[src/rtl/nec_prefetch_if.sv]
// Core-bus code-fetch channel between the NEC prefetch unit (master) and the bus unit (slave).
interface nec_prefetch_if;
    logic        bus_req;
    logic [19:0] bus_addr;
    logic        bus_byte;
    logic        bus_ack;
    logic        bus_valid;
    logic [15:0] bus_data;

    modport master (
        output bus_req, bus_addr, bus_byte,
        input  bus_ack, bus_valid, bus_data
    );

    modport slave (
        input  bus_req, bus_addr, bus_byte,
        output bus_ack, bus_valid, bus_data
    );
endinterface

[src/rtl/nec_prefetch.sv]
// NEC instruction prefetch unit: fills the 8-byte address-indexed queue with 16-bit code fetches.
// Define PREFETCH_FLUSH_ABORT_EN to abandon a not-yet-acknowledged request on flush.
module nec_prefetch #(
    parameter int QUEUE_SIZE = 8,
    parameter int MIN_FREE   = 2
) (
    input  logic               clk,
    input  logic               reset,
    input  logic               ce_1,
    input  logic [15:0]        ps,
    input  logic [15:0]        decode_pc,
    input  logic               set_pc,
    input  logic [15:0]        new_pc,
    input  logic               block_prefetch,
    output logic [7:0]         ipq [QUEUE_SIZE],
    output logic [3:0]         ipq_len,
    output logic [15:0]        fetch_ip,
    nec_prefetch_if.master     bus
);

    typedef enum logic [1:0] {
        IDLE = 2'd0,
        REQ  = 2'd1,
        WAIT = 2'd2
    } state_t;

    state_t      state_r, state_s;
    logic        discard_r, discard_s;
    logic [15:0] fetch_ip_r, fetch_ip_s;
    logic        bus_req_r, bus_req_s;
    logic [19:0] bus_addr_r, bus_addr_s;
    logic        bus_byte_r, bus_byte_s;
    logic        data_done_s;
    logic        wr_en_s;
    logic [15:0] diff_s;
    logic [3:0]  ipq_len_s;
    logic [3:0]  free_s;
    logic        can_issue_s;
    logic [2:0]  idx_s;
    logic [2:0]  idx_p1_s;

    assign bus.bus_req  = bus_req_r;
    assign bus.bus_addr = bus_addr_r;
    assign bus.bus_byte = bus_byte_r;
    assign fetch_ip     = fetch_ip_r;
    assign ipq_len      = ipq_len_s;

    // Queue occupancy seen from the decoder's pc; an odd fetch address needs only one free slot.
    always_comb begin
        diff_s    = fetch_ip_r - decode_pc;
        ipq_len_s = (diff_s > 16'd8) ? 4'd8 : diff_s[3:0];
        free_s    = 4'(QUEUE_SIZE) - ipq_len_s;
        if (fetch_ip_r[0]) begin
            can_issue_s = (free_s >= 4'd1);
        end else begin
            can_issue_s = (free_s >= 4'(MIN_FREE));
        end
        idx_s    = fetch_ip_r[2:0];
        idx_p1_s = fetch_ip_r[2:0] + 3'd1;
    end

    // Next-state and bus-output logic; flush always wins over returning data.
    always_comb begin
        state_s     = state_r;
        discard_s   = discard_r;
        fetch_ip_s  = fetch_ip_r;
        bus_req_s   = bus_req_r;
        bus_addr_s  = bus_addr_r;
        bus_byte_s  = bus_byte_r;
        data_done_s = 1'b0;
        wr_en_s     = 1'b0;

        case (state_r)
            IDLE: begin
                if (!set_pc && !block_prefetch && can_issue_s) begin
                    state_s    = REQ;
                    bus_req_s  = 1'b1;
                    bus_addr_s = {ps, 4'h0} + {4'h0, fetch_ip_r};
                    bus_byte_s = fetch_ip_r[0];
                end else begin
                    state_s = IDLE;
                end
            end
            REQ: begin
                if (bus.bus_ack) begin
                    bus_req_s = 1'b0;
                    if (bus.bus_valid) begin
                        data_done_s = 1'b1;
                    end else begin
                        state_s   = WAIT;
                        discard_s = discard_r | set_pc;
                    end
                end else if (set_pc) begin
`ifdef PREFETCH_FLUSH_ABORT_EN
                    bus_req_s = 1'b0;
                    state_s   = IDLE;
                    discard_s = 1'b0;
`else
                    discard_s = 1'b1;
`endif
                end else begin
                    state_s = REQ;
                end
            end
            WAIT: begin
                if (bus.bus_valid) begin
                    data_done_s = 1'b1;
                end else if (set_pc) begin
                    discard_s = 1'b1;
                end else begin
                    state_s = WAIT;
                end
            end
            default: begin
                state_s   = IDLE;
                bus_req_s = 1'b0;
                discard_s = 1'b0;
            end
        endcase

        if (data_done_s) begin
            state_s   = IDLE;
            discard_s = 1'b0;
            wr_en_s   = !discard_r && !set_pc;
        end else begin
            wr_en_s = 1'b0;
        end

        if (set_pc) begin
            fetch_ip_s = new_pc;
        end else if (wr_en_s) begin
            fetch_ip_s = fetch_ip_r + (bus_byte_r ? 16'd1 : 16'd2);
        end else begin
            fetch_ip_s = fetch_ip_r;
        end
    end

    // State and queue registers, advancing only on phase-1 enables.
    always_ff @(posedge clk or posedge reset) begin
        if (reset) begin
            state_r    <= IDLE;
            discard_r  <= 1'b0;
            fetch_ip_r <= 16'h0000;
            bus_req_r  <= 1'b0;
            bus_addr_r <= 20'h00000;
            bus_byte_r <= 1'b0;
            for (int i = 0; i < QUEUE_SIZE; i++) begin
                ipq[i] <= 8'h00;
            end
        end else if (ce_1) begin
            state_r    <= state_s;
            discard_r  <= discard_s;
            fetch_ip_r <= fetch_ip_s;
            bus_req_r  <= bus_req_s;
            bus_addr_r <= bus_addr_s;
            bus_byte_r <= bus_byte_s;
            if (wr_en_s) begin
                // An odd-byte fetch returns its byte on the high lane.
                if (bus_byte_r) begin
                    ipq[idx_s] <= bus.bus_data[15:8];
                end else begin
                    ipq[idx_s]    <= bus.bus_data[7:0];
                    ipq[idx_p1_s] <= bus.bus_data[15:8];
                end
            end
        end
    end

endmodule
[src/flat_wrapper.sv]
// flat-port wrapper written by rule: the top's interface ports become plain ports
module nec_prefetch_flat 
#(
    parameter int QUEUE_SIZE = 8,
    parameter int MIN_FREE   = 2
)
  (clk, reset, ce_1, ps, decode_pc, set_pc, new_pc, block_prefetch, ipq, ipq_len, fetch_ip, bus_bus_req, bus_bus_addr, bus_bus_byte, bus_bus_ack, bus_bus_valid, bus_bus_data);
  nec_prefetch_if bus_i ();
  input  logic clk;
  input  logic reset;
  input  logic ce_1;
  input  logic [15:0] ps;
  input  logic [15:0] decode_pc;
  input  logic set_pc;
  input  logic [15:0] new_pc;
  input  logic block_prefetch;
  output logic [7:0] ipq[QUEUE_SIZE];
  output logic [3:0] ipq_len;
  output logic [15:0] fetch_ip;
  output wire logic [$bits(bus_i.bus_req)-1:0] bus_bus_req;
  output wire logic [$bits(bus_i.bus_addr)-1:0] bus_bus_addr;
  output wire logic [$bits(bus_i.bus_byte)-1:0] bus_bus_byte;
  input wire logic [$bits(bus_i.bus_ack)-1:0] bus_bus_ack;
  input wire logic [$bits(bus_i.bus_valid)-1:0] bus_bus_valid;
  input wire logic [$bits(bus_i.bus_data)-1:0] bus_bus_data;
  assign bus_bus_req = bus_i.bus_req;
  assign bus_bus_addr = bus_i.bus_addr;
  assign bus_bus_byte = bus_i.bus_byte;
  assign bus_i.bus_ack = bus_bus_ack;
  assign bus_i.bus_valid = bus_bus_valid;
  assign bus_i.bus_data = bus_bus_data;
  nec_prefetch #(.QUEUE_SIZE(QUEUE_SIZE), .MIN_FREE(MIN_FREE)) u_core (.clk(clk), .reset(reset), .ce_1(ce_1), .ps(ps), .decode_pc(decode_pc), .set_pc(set_pc), .new_pc(new_pc), .block_prefetch(block_prefetch), .ipq(ipq), .ipq_len(ipq_len), .fetch_ip(fetch_ip), .bus(bus_i));
endmodule
[config.mk]
export PLATFORM = asap7
export DESIGN_NAME = nec_prefetch_flat
export DESIGN_NICKNAME = d
export VERILOG_FILES = /design/src/rtl/nec_prefetch_if.sv /design/src/rtl/nec_prefetch.sv /design/src/flat_wrapper.sv
export SDC_FILE = /design/constraint.sdc
export NUM_CORES = 1
export LEC_CHECK = 0
export ABC_AREA = 0
export BUFFER_PORTS_ARGS = -buffer_cell BUFx2_ASAP7_75t_R
export CAP_MARGIN = 25
export CORE_ASPECT_RATIO = 0.5
export CORE_MARGIN = 1
export CORE_UTILIZATION = 35
export CORNER = TC
export DETAILED_ROUTE_END_ITERATION = 10
export PLACE_DENSITY = 0.55
export SYNTH_ARGS = -nofsm -noshare
export SYNTH_HDL_FRONTEND = slang
export SYNTH_SLANG_ARGS = --single-unit
export TNS_END_PERCENT = 50
[constraint.sdc]
# times in ps, capacitances in fF
create_clock -name clk -period 620 [get_ports clk]
set_input_delay 0 -clock clk [delete_from_list [all_inputs] [get_ports clk]]
set_output_delay 0 -clock clk [all_outputs]
set_load 1 [all_outputs]
* Word-level counts from Yosys, hierarchy flattened
Index checks and enable logic that the tools add are counted.
** Operators by class
- $add $sub $neg :: 5
- Order comparisons :: 7
- Equal/unequal tests :: 9
- Mux-type cells :: 34
- Bitwise operators :: 4
- Reduce and logical (&&, ||, !) cells :: 16
** Operator list (number)
- 64-bit bitwise mux :: 3
- 64-bit two-way mux :: 1
- 8-bit demux with 3-bit select :: 2
- 16-bit two-way mux :: 2
- 20-bit by 16-bit adder with 20-bit output :: 1
- 16-bit adder :: 1
- 16-bit by 4-bit > comparator with 1-bit output (second input constant) :: 1
- 8-bit two-way mux :: 2
- 16-bit subtractor :: 1
- 2-bit two-way mux :: 7
- 1-bit two-way mux :: 12
- 4-bit >= comparator (second input constant) :: 2
- 4-bit by 1-bit less-than comparator with 1-bit output (second input constant) :: 2
- 4-bit by 3-bit inequality test with 1-bit output (second input constant) :: 2
- 3-bit NOT with 4-bit output :: 2
- 4-bit AND reduction :: 2
- 3-bit by 2-bit inequality test with 1-bit output (second input constant) :: 2
- 1-bit case mux with 3 select lines :: 2
- 2-bit case mux with 3 select lines :: 1
- 1-bit logical AND :: 5
- 5-bit AND reduction :: 1
- 4-bit by 1-bit >= comparator with 1-bit output (second input constant) :: 1
- 4-bit by 2-bit >= comparator with 1-bit output (second input constant) :: 1
- 4-bit two-way mux :: 1
- 14 further kinds :: 18
** Storage, ports and cells
- Bits in registers :: 105
- Input bits :: 71
- Output and inout port bits :: 106
- Word-level logic and storage cells :: 89

* Depth between registers and ports, before layout
Gate-level depths: netlist of the first run.
- Depth in word-level cells :: 10
- Depth in mapped cells :: 18
- Gate-level depth less buffers :: 17

* Worst setup path before layout of the first run
No wires, ideal clock.
- Kind :: register to register
- Start :: reg u_core.fetch_ip_r[4], in the netlist u_core.fetch_ip[4]
- End :: reg u_core.bus_addr_r[17], in the netlist u_core.bus.bus_addr[17]
- Setup time :: 8.4 ps
- Arrival time :: 502.8 ps
- Data required time :: 611.6 ps
- Slack :: 108.8 ps
- Stages on the path, launching flop included :: 18
- Period minus slack after synthesis :: 511.2 ps
- Cells stage by stage :: DFFASRHQNx1 -> BUFx3 -> INVx1 -> AND2x2 -> FAx1 -> INVx1 -> FAx1 -> INVx1 -> FAx1 -> INVx1 -> MAJx2 -> AO221x1 -> OA211x2 -> OA211x2 -> NOR3x1 -> XNOR2x2 -> OR5x1 -> OA21x2
** Between the ends
- Word-level cells in the longest chain between the ends :: 8
- Elaborated cells between the ends (all ways) :: 10
** RTL lines
- from (decl) :: line nec_prefetch.sv:29 : logic [15:0] fetch_ip_r, fetch_ip_s;
- from (signal assigned) :: line nec_prefetch.sv:153 : fetch_ip_r <= fetch_ip_s;
- 16-bit subtractor :: line nec_prefetch.sv:50 : diff_s = fetch_ip_r - decode_pc;
- 16-bit by 4-bit > comparator with 1-bit output :: line nec_prefetch.sv:51 : ipq_len_s = (diff_s > 16'd8) ? 4'd8 : diff_s[3:0];
- 4-bit two-way mux :: line nec_prefetch.sv:51
- 4-bit subtractor :: line nec_prefetch.sv:52 : free_s = 4'(QUEUE_SIZE) - ipq_len_s;
- 4-bit by 2-bit >= comparator with 1-bit output / 4-bit by 1-bit >= comparator with 1-bit output (equally long branches) :: line nec_prefetch.sv:56, nec_prefetch.sv:54
- 1-bit two-way mux :: line nec_prefetch.sv:53 : if (fetch_ip_r[0]) begin
- 1-bit logical AND :: line nec_prefetch.sv:75 : if (!set_pc && !block_prefetch && can_issue_s) begin
- 3-bit AND reduction (no line)
- to (signal assigned) :: line nec_prefetch.sv:155 : bus_addr_r <= bus_addr_s;
- to (decl) :: line nec_prefetch.sv:31 : logic [19:0] bus_addr_r, bus_addr_s;
Parallel ways exist; a longest one is shown, timed or not.
A chain may end at the register's enable or synchronous reset.

* Worst setup path in the final report of the first run
- Start :: reg u_core.fetch_ip_r[0], in the netlist u_core.fetch_ip[0]
- End :: reg u_core.bus_addr_r[11], in the netlist u_core.bus.bus_addr[11]
The elaborated chain is that of the path after synthesis.

==> impl_metrics.yaml, run 1 <==
global_route:
  globalRoute.busiestLayer: "M2"
  grt_pass1_wl_um: 4860
  gr-usage-m4_pct: 2.27
  grt_max_degree: 60
  track_usage_pct: 8.93
  use_m2_pct: 19.5
  grt_util_m3_pct: 18.3
  overflow: 0
  grt_pass1_vias: 9295
final_layout:
  n_antenna_cell: 0
  instances_no_fill: 1352
  final_common_cell: "BUFx2"
  area_delta_synth_final_pct: 19.5
  final_cell_mix: "BUFx2, INVx1, DFFASRHQNx1, TIEHIx1, AO21x1"
  num-nets-final: 1305
  layout-drive-gt1-share_pct: 35.9
drt:
  drt_wl_total_um: 3100
  drtAntennaViolNets: 0
  viasPerCell: 7.35
  firstDrtPassIters: 4
  drt_iter0_markers: 254
  vias: 9941
  drc_errors: 0
  wl_per_cell_um: 2.29
setup_path:
  critPathLaunchType: "flip-flop"
  worstSetupEndpointType: "flip-flop"
  critPathSlowestCell: "AND5x1"
  regToRegSetupSlack_ps: 85
  regToRegStartpoint: "u_core.fetch_ip[0]"
  reg2reg_to: "u_core.bus.bus_addr[11]"
  critPathArrivalTime_ps: 576
  crit_path_max_fanout: 21
  crit_path_frequent_cell: "OA21x2"
  reg2reg_depth: 11
  required_ps: 662
  crit_chain: "AND2x2 > FAx1 > INVx1 > MAJx2 > OA21x2 > OA21x2 > XOR2x2 > AND4x1 > AND5x1 > AND5x1 > OA21x2"
  path_buf_inv: 1
  cp_top_family: "simple AND/OR/NAND/NOR gates"
  crit_type: "reg -> reg"
  slowest_delay_ps: 109
synth:
  seq_area_frac_synth_pct: 33.2
  synth_area_um2: 119
  yosysUniqueCellTypes: 39
  postSynthAreaPerCell_um2: 0.126
  yosysWarnings: 1
  synth_top_area_cell: "DFFASRHQNx1"
  synth_xor_area_share_pct: 6.22
  synthArstFlopShare_pct: 100
  synthFlopType: "DFFASRHQNx1"
  synth-compound-area-share_pct: 27.7
  yosys-top-cells-area: "DFFASRHQNx1, INVx1, OAI21x1"
  synth_seq_cells: 104
  synth_comb_area_leader: "compound AO/OA/AOI/OAI gates"
  synthAdderAreaFrac_pct: 2.18
  synth-simple-area-share_pct: 20.9
  netlist.area_leader.share_pct: 33.2
  syn_inst: 942
worst_hold_path:
  hold_path.class: "in -> reg"
  worstHoldStart: "new_pc[1]"
  min_to: "u_core.fetch_ip[1]"
  hold_depth: 4
timing:
  final.setup.tns_ps: 0
  slew_headroom_pct: 40.2
  slew_violations: 0
  worstMarginPinSlew_ps: 191
  grt_setup_unrepaired: "no"
  hold_violations: 0
  setup_viol: 0
  min_period_ps: 535
  max_freq_mhz: 1870
  finalClockSkew_ps: 4.33
  finalCritPeriodShare_pct: 86.2
placement:
  hpwl_um: 2380
  placed_cells: 1288
  portBuffers: 176
  finalWeightedCongestion: 0.564
clock_tree:
  insertion_delay_ps: 60
  clock_sinks: 104
  cts_resized: 0
  clock_path_buffers: 2
  cts_made_buffers: 9
  htree_levels: 3
  path_clk_slew_ps: 21
  ctsRootBufferMaster: "BUFx8"
  cts_tree: "built"
floorplanning:
  ioPinCount: 177
  fp.dieArea_um2: 422
  core_um2: 330
  die_x_um: 28.1
  start_util_pct: 36.0
  die_y_um: 15.0
  num_rows: 47
status:
  status: "completed"
pwr:
  power_density_nw_per_um2: 4250
  power.leakage_nw: 113
  vdd_drop_max_mv: 1.35
job:
  drv_cap: 0
registers in the layout, indices dropped and copies added (netlist names):
signal	cells
u_core.ipq	64
u_core.bus.bus_addr	20
u_core.fetch_ip	16
u_core.state_r	2
u_core.bus.bus_req	1
u_core.discard_r	1
cells in the mapped netlist, drive strengths merged (2+ instances only):
master and instances:
INV 166, DFFASRHQN 104, AO21 66, AND3 63, BUF 59, OA21 54
OAI21 50, AND2 49, NAND2 36, AO22 25, OR5 24, XNOR2 23
XOR2 23, NOR2 22, OR3 22, AO32 21, AO221 20, AOI21 16
MAJ 12, OR2 12, AOI22 11, AND5 10, OA211 10, OR4 8
AND4 7, OA22 6, FA 5, NAND3 5, NOR3 4, AO211 3
OAI22 2
where the power goes:
part           total (mW)  internal (mW)  switching (mW)
clock               0.142         0.0636          0.0786
combinational       0.280          0.133           0.147
sequential          0.182          0.165          0.0171
total               0.604          0.362           0.243
layout make-up:
cell class,count,area [um2]
fillers,1804,188
multi-input cells,612,67.7
flip-flops and latches,104,39.4
repair buffers,232,17.0
inverters,166,7.29
tie cells,104,4.55
well taps,118,3.44
clock buffers,11,1.85
clock inverters,5,0.773
worst max-delay path by stage:
stage	startpoint	cells past startpoint	endpoint	slack (ps)
finish	u_core.fetch_ip[0]	11	u_core.bus.bus_addr[11]	85
global route	u_core.fetch_ip[5]	15	u_core.bus.bus_addr[17]	67
CTS	u_core.fetch_ip[0]	11	u_core.bus.bus_addr[11]	87
detailed placement	u_core.fetch_ip[0]	11	u_core.bus.bus_addr[9]	89
global placement	u_core.fetch_ip[5]	15	u_core.bus.bus_addr[17]	94
floorplan	u_core.fetch_ip[4]	17	u_core.bus.bus_addr[17]	109
worst register-to-register path: cells and delay by family (launching register included):
family                     cells  stage delay [ps]
xor gates and xnor gates       1               39
DFF                            1               72
and+or+nand+nor                4              213
adders and majority gates      2               62
AOI/OAI and AO/OA              3              115
buffers and inverters          1               18
cell families (layout without fill, tap and decap cells):
logic type | after synthesis | after routing
buffers and inverters | 225 | 414
xor gates and xnor gates | 46 | 46
adders and majority gates | 17 | 17
and+or+nand+nor | 262 | 262
other | 1 | 104
AOI/OAI and AO/OA | 287 | 287
DFF | 104 | 104
through the flow:
| step | instance area, um2 | hold slack (ps) | power (mW) | setup slack (ps) | utilization [%] |
|---|---|---|---|---|---|
| floorplan | 123 | 9.05 | 0.415 | 109 | - |
| global placement | 136 | 29.2 | 0.459 | 94.3 | 41.1 |
| detailed placement | 136 | 29.3 | 0.460 | 88.8 | 41.1 |
| CTS | 142 | 0.405 | 0.607 | 86.9 | 43.0 |
| global route | 142 | 1.21 | 0.628 | 67.0 | 43.0 |
| finish | 142 | 2.29 | 0.604 | 85.3 | 43.0 |
per-layer routing:
metal / vias up / routed length (um)
M1: 3729 / -
M2: 5449 / 1150
M3: 598 / 1530
M4: 165 / 227
M5: 0 / 191
M6: 0 / 0
M7: - / 0
timing repair:
action,4_1_cts,5_1_grt
setup buffers,0,0
hold endpoints to repair,108,0
hold buffers,48,0
No activity file was read; power rests on OpenSTA's default activity.
==> run 2: changes to the inputs <==
- CORE_UTILIZATION: 35 -> 45
- PLACE_DENSITY: 0.55 -> 0.67
==> impl_metrics.yaml, run 2 (synthesis gave the netlist of run 1 again) <==
status:
  status: "completed"
global_route:
  grt_max_degree: 65
  grt_util_m3_pct: 22.1
  grt_pass1_vias: 9223
  gr-usage-m4_pct: 3.25
  use_m2_pct: 23.6
  globalRoute.busiestLayer: "M2"
  track_usage_pct: 10.7
  grt_pass1_wl_um: 4660
  overflow: 0
floorplanning:
  core_um2: 260
  start_util_pct: 45.7
  die_y_um: 13.5
  die_x_um: 25.0
  num_rows: 42
  ioPinCount: 177
  fp.dieArea_um2: 337
final_layout:
  num-nets-final: 1303
  area_delta_synth_final_pct: 18.6
  largest-register: "u_core.ipq"
  final_cell_mix: "BUFx2, INVx1, DFFASRHQNx1, TIEHIx1, AO21x1"
  instances_no_fill: 1316
  fillers: 1418
  final_common_cell: "BUFx2"
  layout-drive-gt1-share_pct: 35.8
  n_antenna_cell: 0
  largest_register_ff_count: 64
worst_hold_path:
  hold_path.class: "in -> reg"
setup_path:
  crit_path_max_fanout: 21
  worstSetupEndpointType: "flip-flop"
  critPathLaunchType: "flip-flop"
  crit_type: "reg -> reg"
  required_ps: 660
  critPathArrivalTime_ps: 575
timing:
  hold_violations: 0
  min_period_ps: 535
  finalCritPeriodShare_pct: 86.2
  setup_viol: 0
  max_freq_mhz: 1870
  worstMarginPinSlew_ps: 217
  slew_headroom_pct: 32.1
  grt_setup_unrepaired: "no"
  final.setup.tns_ps: 0
  slew_violations: 0
  finalClockSkew_ps: 3.85
drt:
  drc_errors: 0
  drt_wl_total_um: 2950
  firstDrtPassIters: 4
  wl_per_cell_um: 2.24
  viasPerCell: 7.60
  drtAntennaViolNets: 0
  wl_m2_um: 1060
  dr_wl_m3_um: 1460
  m4_length_um: 296
  drt_iter0_markers: 332
  vias: 10000
pwr:
  p_sw_share_pct: 39.6
  vdd_drop_max_mv: 1.61
  combinationalPowerShare_pct: 46.1
  p_clk_share_pct: 23.7
  p_seq_share_pct: 30.3
  p_int_mw: 0.365
  power.total_mw: 0.605
  power_density_nw_per_um2: 4290
  switchingPower_mw: 0.240
  power.leakage_nw: 113
clock_tree:
  cts_made_buffers: 9
  clock_sinks: 104
  clock_path_buffers: 2
  cts_resized: 0
  path_clk_slew_ps: 20
  htree_levels: 3
  ctsRootBufferMaster: "BUFx8"
  cts_tree: "built"
  insertion_delay_ps: 58
placement:
  portBuffers: 176
  placed_cells: 1254
  hpwl_um: 2220
  finalWeightedCongestion: 0.568
job:
  drv_cap: 0
## run 2: changes by cell type in the layout (fill, tap and decap cells not counted)
cell / before / now
BUFx8: 9 / 10
BUFx2: 225 / 223
INVx4: 1 / 2
INVx5: 1 / 0
CKINVDCx5p33: 1 / 0
CKINVDCx6p67: 0 / 1
INVx8: 1 / 0
## run 2: path summary, 6_finish.rpt
| path | from | endpoint | slack [ps] | depth (start not counted) |
|---|---|---|---|---|
| min | new_pc[0] | u_core.fetch_ip[0] | 3 | 4 |
| max | u_core.fetch_ip[0] | u_core.bus.bus_addr[9] | 85 | 11 |
| max reg2reg | u_core.fetch_ip[0] | u_core.bus.bus_addr[9] | 85 | 11 |
| min reg2reg | u_core.bus.bus_addr[10] | u_core.bus.bus_addr[10] | 55 | 1 |
| min in group asynchronous | reset | u_core.bus.bus_addr[3] | 12 | 4 |
| max in group asynchronous | reset | u_core.ipq[33] | 450 | 5 |
## run 2: repair_timing
item / 4_1_cts / 5_1_grt
endpoints found under the setup margin: 0 / 0
setup buffers: 0 / 0
hold buffers: 45 / 1
endpoints found under the hold margin: 113 / 6
## run 2: metal layers
metal	up-vias	share of wire, %
M7	-	0
M6	0	0.10
M5	2	4.5
M4	164	10
M3	678	50
M2	5433	36
M1	3724	-
## run 2: critical path: stages (launching register included)
cell	delay [ps]
DFFASRHQNx1	73
AND2x2	34
FAx1	29
INVx1	17
MAJx2	31
OA21x2	27
OA21x2	31
XOR2x2	38
AND4x1	30
AND5x1	43
AND5x1	109
OA21x2	46
## run 2: layout make-up
cell class	instances	area, um2	area share (%)
clock buffers	12	2.03	1.44
clock inverters	4	0.642	0.455
inverters	166	7.29	5.17
multi-input cells	612	67.7	48.0
flip-flops and latches	104	39.4	28.0
well taps	84	2.45	1.74
tie cells	104	4.55	3.23
repair buffers	230	16.9	12.0
## run 2: metrics by stage
stage	worst slack, ps	hold slack, ps	util (%)	area, um2
5_1_grt	67.2	1.67	54.2	141
3_3_place_gp	98.3	28.7	51.8	135
2_1_floorplan	109	9.05	-	123
3_5_place_dp	94.0	28.5	51.8	135
6_report	85.3	3.09	54.2	141
4_1_cts	88.3	0.467	54.1	141
## run 2: power by group through the flow
stage | Sequential [mW] | Combinational (mW) | Clock (mW)
detailed placement | 0.188 | 0.271 | 0
CTS | 0.183 | 0.278 | 0.144
floorplan | 0.178 | 0.238 | 0
global placement | 0.187 | 0.269 | 0
finish | 0.183 | 0.279 | 0.143
global route | 0.184 | 0.292 | 0.149
==> run 3: changes to the inputs <==
- BUFFER_PORTS_ARGS: -buffer_cell BUFx2_ASAP7_75t_R -> -buffer_cell BUFx3_ASAP7_75t_R
==> impl_metrics.yaml, run 3 (synthesis gave the netlist of run 1 again) <==
status:
  status: "completed"
setup_path:
  regToRegSetupSlack_ps: 89
  critPathLaunchType: "flip-flop"
  reg2reg_to: "u_core.bus.bus_addr[11]"
  regToRegStartpoint: "u_core.fetch_ip[0]"
  reg2reg_depth: 11
  startpoint: "u_core.fetch_ip[0]"
  path_buf_inv: 1
  critPathArrivalTime_ps: 571
  crit_type: "reg -> reg"
  cp_top_family: "simple AND/OR/NAND/NOR gates"
  crit_chain: "AND2x2 > FAx1 > INVx1 > MAJx2 > OA21x2 > OA21x2 > XOR2x2 > AND4x1 > AND5x1 > AND5x1 > OA21x2"
  critPathSlowestCell: "AND5x1"
  crit_path_frequent_cell: "OA21x2"
  endpoint: "u_core.bus.bus_addr[11]"
  path_depth: 11
  crit_path_max_fanout: 21
  required_ps: 660
  slowest_delay_ps: 106
  worstSetupEndpointType: "flip-flop"
floorplanning:
  die_y_um: 13.5
  fp.dieArea_um2: 337
  start_util_pct: 45.7
  die_x_um: 25.0
  num_rows: 42
  core_um2: 260
  ioPinCount: 177
clock_tree:
  path_clk_slew_ps: 21
  clock_sinks: 104
  clock_path_buffers: 2
  cts_resized: 0
  cts_made_buffers: 9
  ctsRootBufferMaster: "BUFx8"
  insertion_delay_ps: 60
  htree_levels: 3
  cts_tree: "built"
final_layout:
  layout-drive-gt1-share_pct: 36.3
  final_common_cell: "BUFx3"
  final_cell_mix: "BUFx3, INVx1, DFFASRHQNx1, TIEHIx1, AO21x1"
  num-nets-final: 1314
  n_antenna_cell: 0
  largest_register_ff_count: 64
  largest-register: "u_core.ipq"
  fin_util_pct: 55.5
  area_delta_synth_final_pct: 21.6
timing:
  slew_violations: 0
  setup_viol: 0
  grt_setup_unrepaired: "no"
  hold_violations: 0
  worstMarginPinSlew_ps: 176
  min_period_ps: 531
  finalCritPeriodShare_pct: 85.6
  slew_headroom_pct: 45.0
  max_freq_mhz: 1880
  final.setup.tns_ps: 0
  hold_ws_ps: 2.18
  finalClockSkew_ps: 4.63
global_route:
  overflow: 0
  grt_pass1_vias: 9208
  grt_max_degree: 75
  track_usage_pct: 10.6
  grt_pass1_wl_um: 4640
pwr:
  vdd_drop_max_mv: 1.53
  power.leakage_nw: 124
  power_density_nw_per_um2: 4210
drt:
  wl_m2_um: 1080
  drc_errors: 0
  dr_wl_m3_um: 1470
  maxUsedRoutingLayer: "M5"
  drt_iter0_markers: 286
  drtAntennaViolNets: 0
  wl_per_cell_um: 2.23
  viasPerCell: 7.59
  m4_length_um: 266
  firstDrtPassIters: 4
  vias: 10100
  drt_wl_total_um: 2950
placement:
  portBuffers: 176
  hpwl_um: 2220
  finalWeightedCongestion: 0.560
worst_hold_path:
  hold_path.class: "in -> reg"
job:
  drv_cap: 0
[run 3: changes by cell type in the layout (fill, tap and decap cells not counted)]
cell,change
BUFx8,-1
BUFx24,+1
INVx6,+1
BUFx3,+175
BUFx2,-165
INVx4,-1
[run 3: stage by stage]
stage	power (mW)	cell area [um2]	setup slack, ps	cells
floorplan	0.415	123	109	1045
global placement	0.464	137	96.4	1253
detailed placement	0.466	137	94.8	1253
CTS	0.609	144	90.3	1323
global route	0.631	145	75.0	1326
finish	0.609	145	89.1	1326
[run 3: area by class of cell]
| class | instances | area (um2) |
|---|---|---|
| inverter | 166 | 7.29 |
| timing repair buffer | 241 | 20.6 |
| tap | 84 | 2.45 |
| clock inverter | 4 | 0.671 |
| clock buffer | 11 | 1.85 |
| sequential | 104 | 39.4 |
| multi-input combinational | 612 | 67.7 |
| fill | 1449 | 116 |
| tie | 104 | 4.55 |
[run 3: tightest hold or removal path: cells and delay by family]
kind | cells | cell delay (ps)
and+or+nand+nor | 2 | 27
buffers and inverters | 2 | 31
AOI/OAI and AO/OA | 1 | 18
[run 3: how the worst min path moves through the flow]
| stage | slack [ps] | cells past startpoint | endpoint | startpoint |
|---|---|---|---|---|
| floorplan | 9 | 2 | u_core.fetch_ip[11] | new_pc[11] |
| global placement | 22 | 2 | u_core.bus.bus_req | reset |
| detailed placement | 24 | 2 | u_core.discard_r | ce_1 |
| CTS | 0.1 | 4 | u_core.fetch_ip[1] | new_pc[1] |
| global route | 0.3 | 4 | u_core.ipq[29] | bus_bus_data[5] |
| finish | 2 | 5 | u_core.state_r[0] | bus_bus_ack |
[run 3: routing by layer]
metal	global-route usage, %	vias to the layer above
M7	0	-
M6	0	0
M4	3.07	173
M1	-	3745
M3	22.0	675
M5	3.10	0
M2	23.7	5469
[run 3: where the power goes]
group | total, mW | internal, mW | switching (mW)
logic | 0.288 | 0.141 | 0.147
clock network | 0.138 | 0.0626 | 0.0756
registers | 0.183 | 0.165 | 0.0182
total | 0.609 | 0.368 | 0.240
[run 3: repair_timing]
item	in CTS	in global routing
setup buffers	0	0
endpoints found under the hold margin	80	2
hold buffers	55	2
endpoints found under the setup margin	0	0
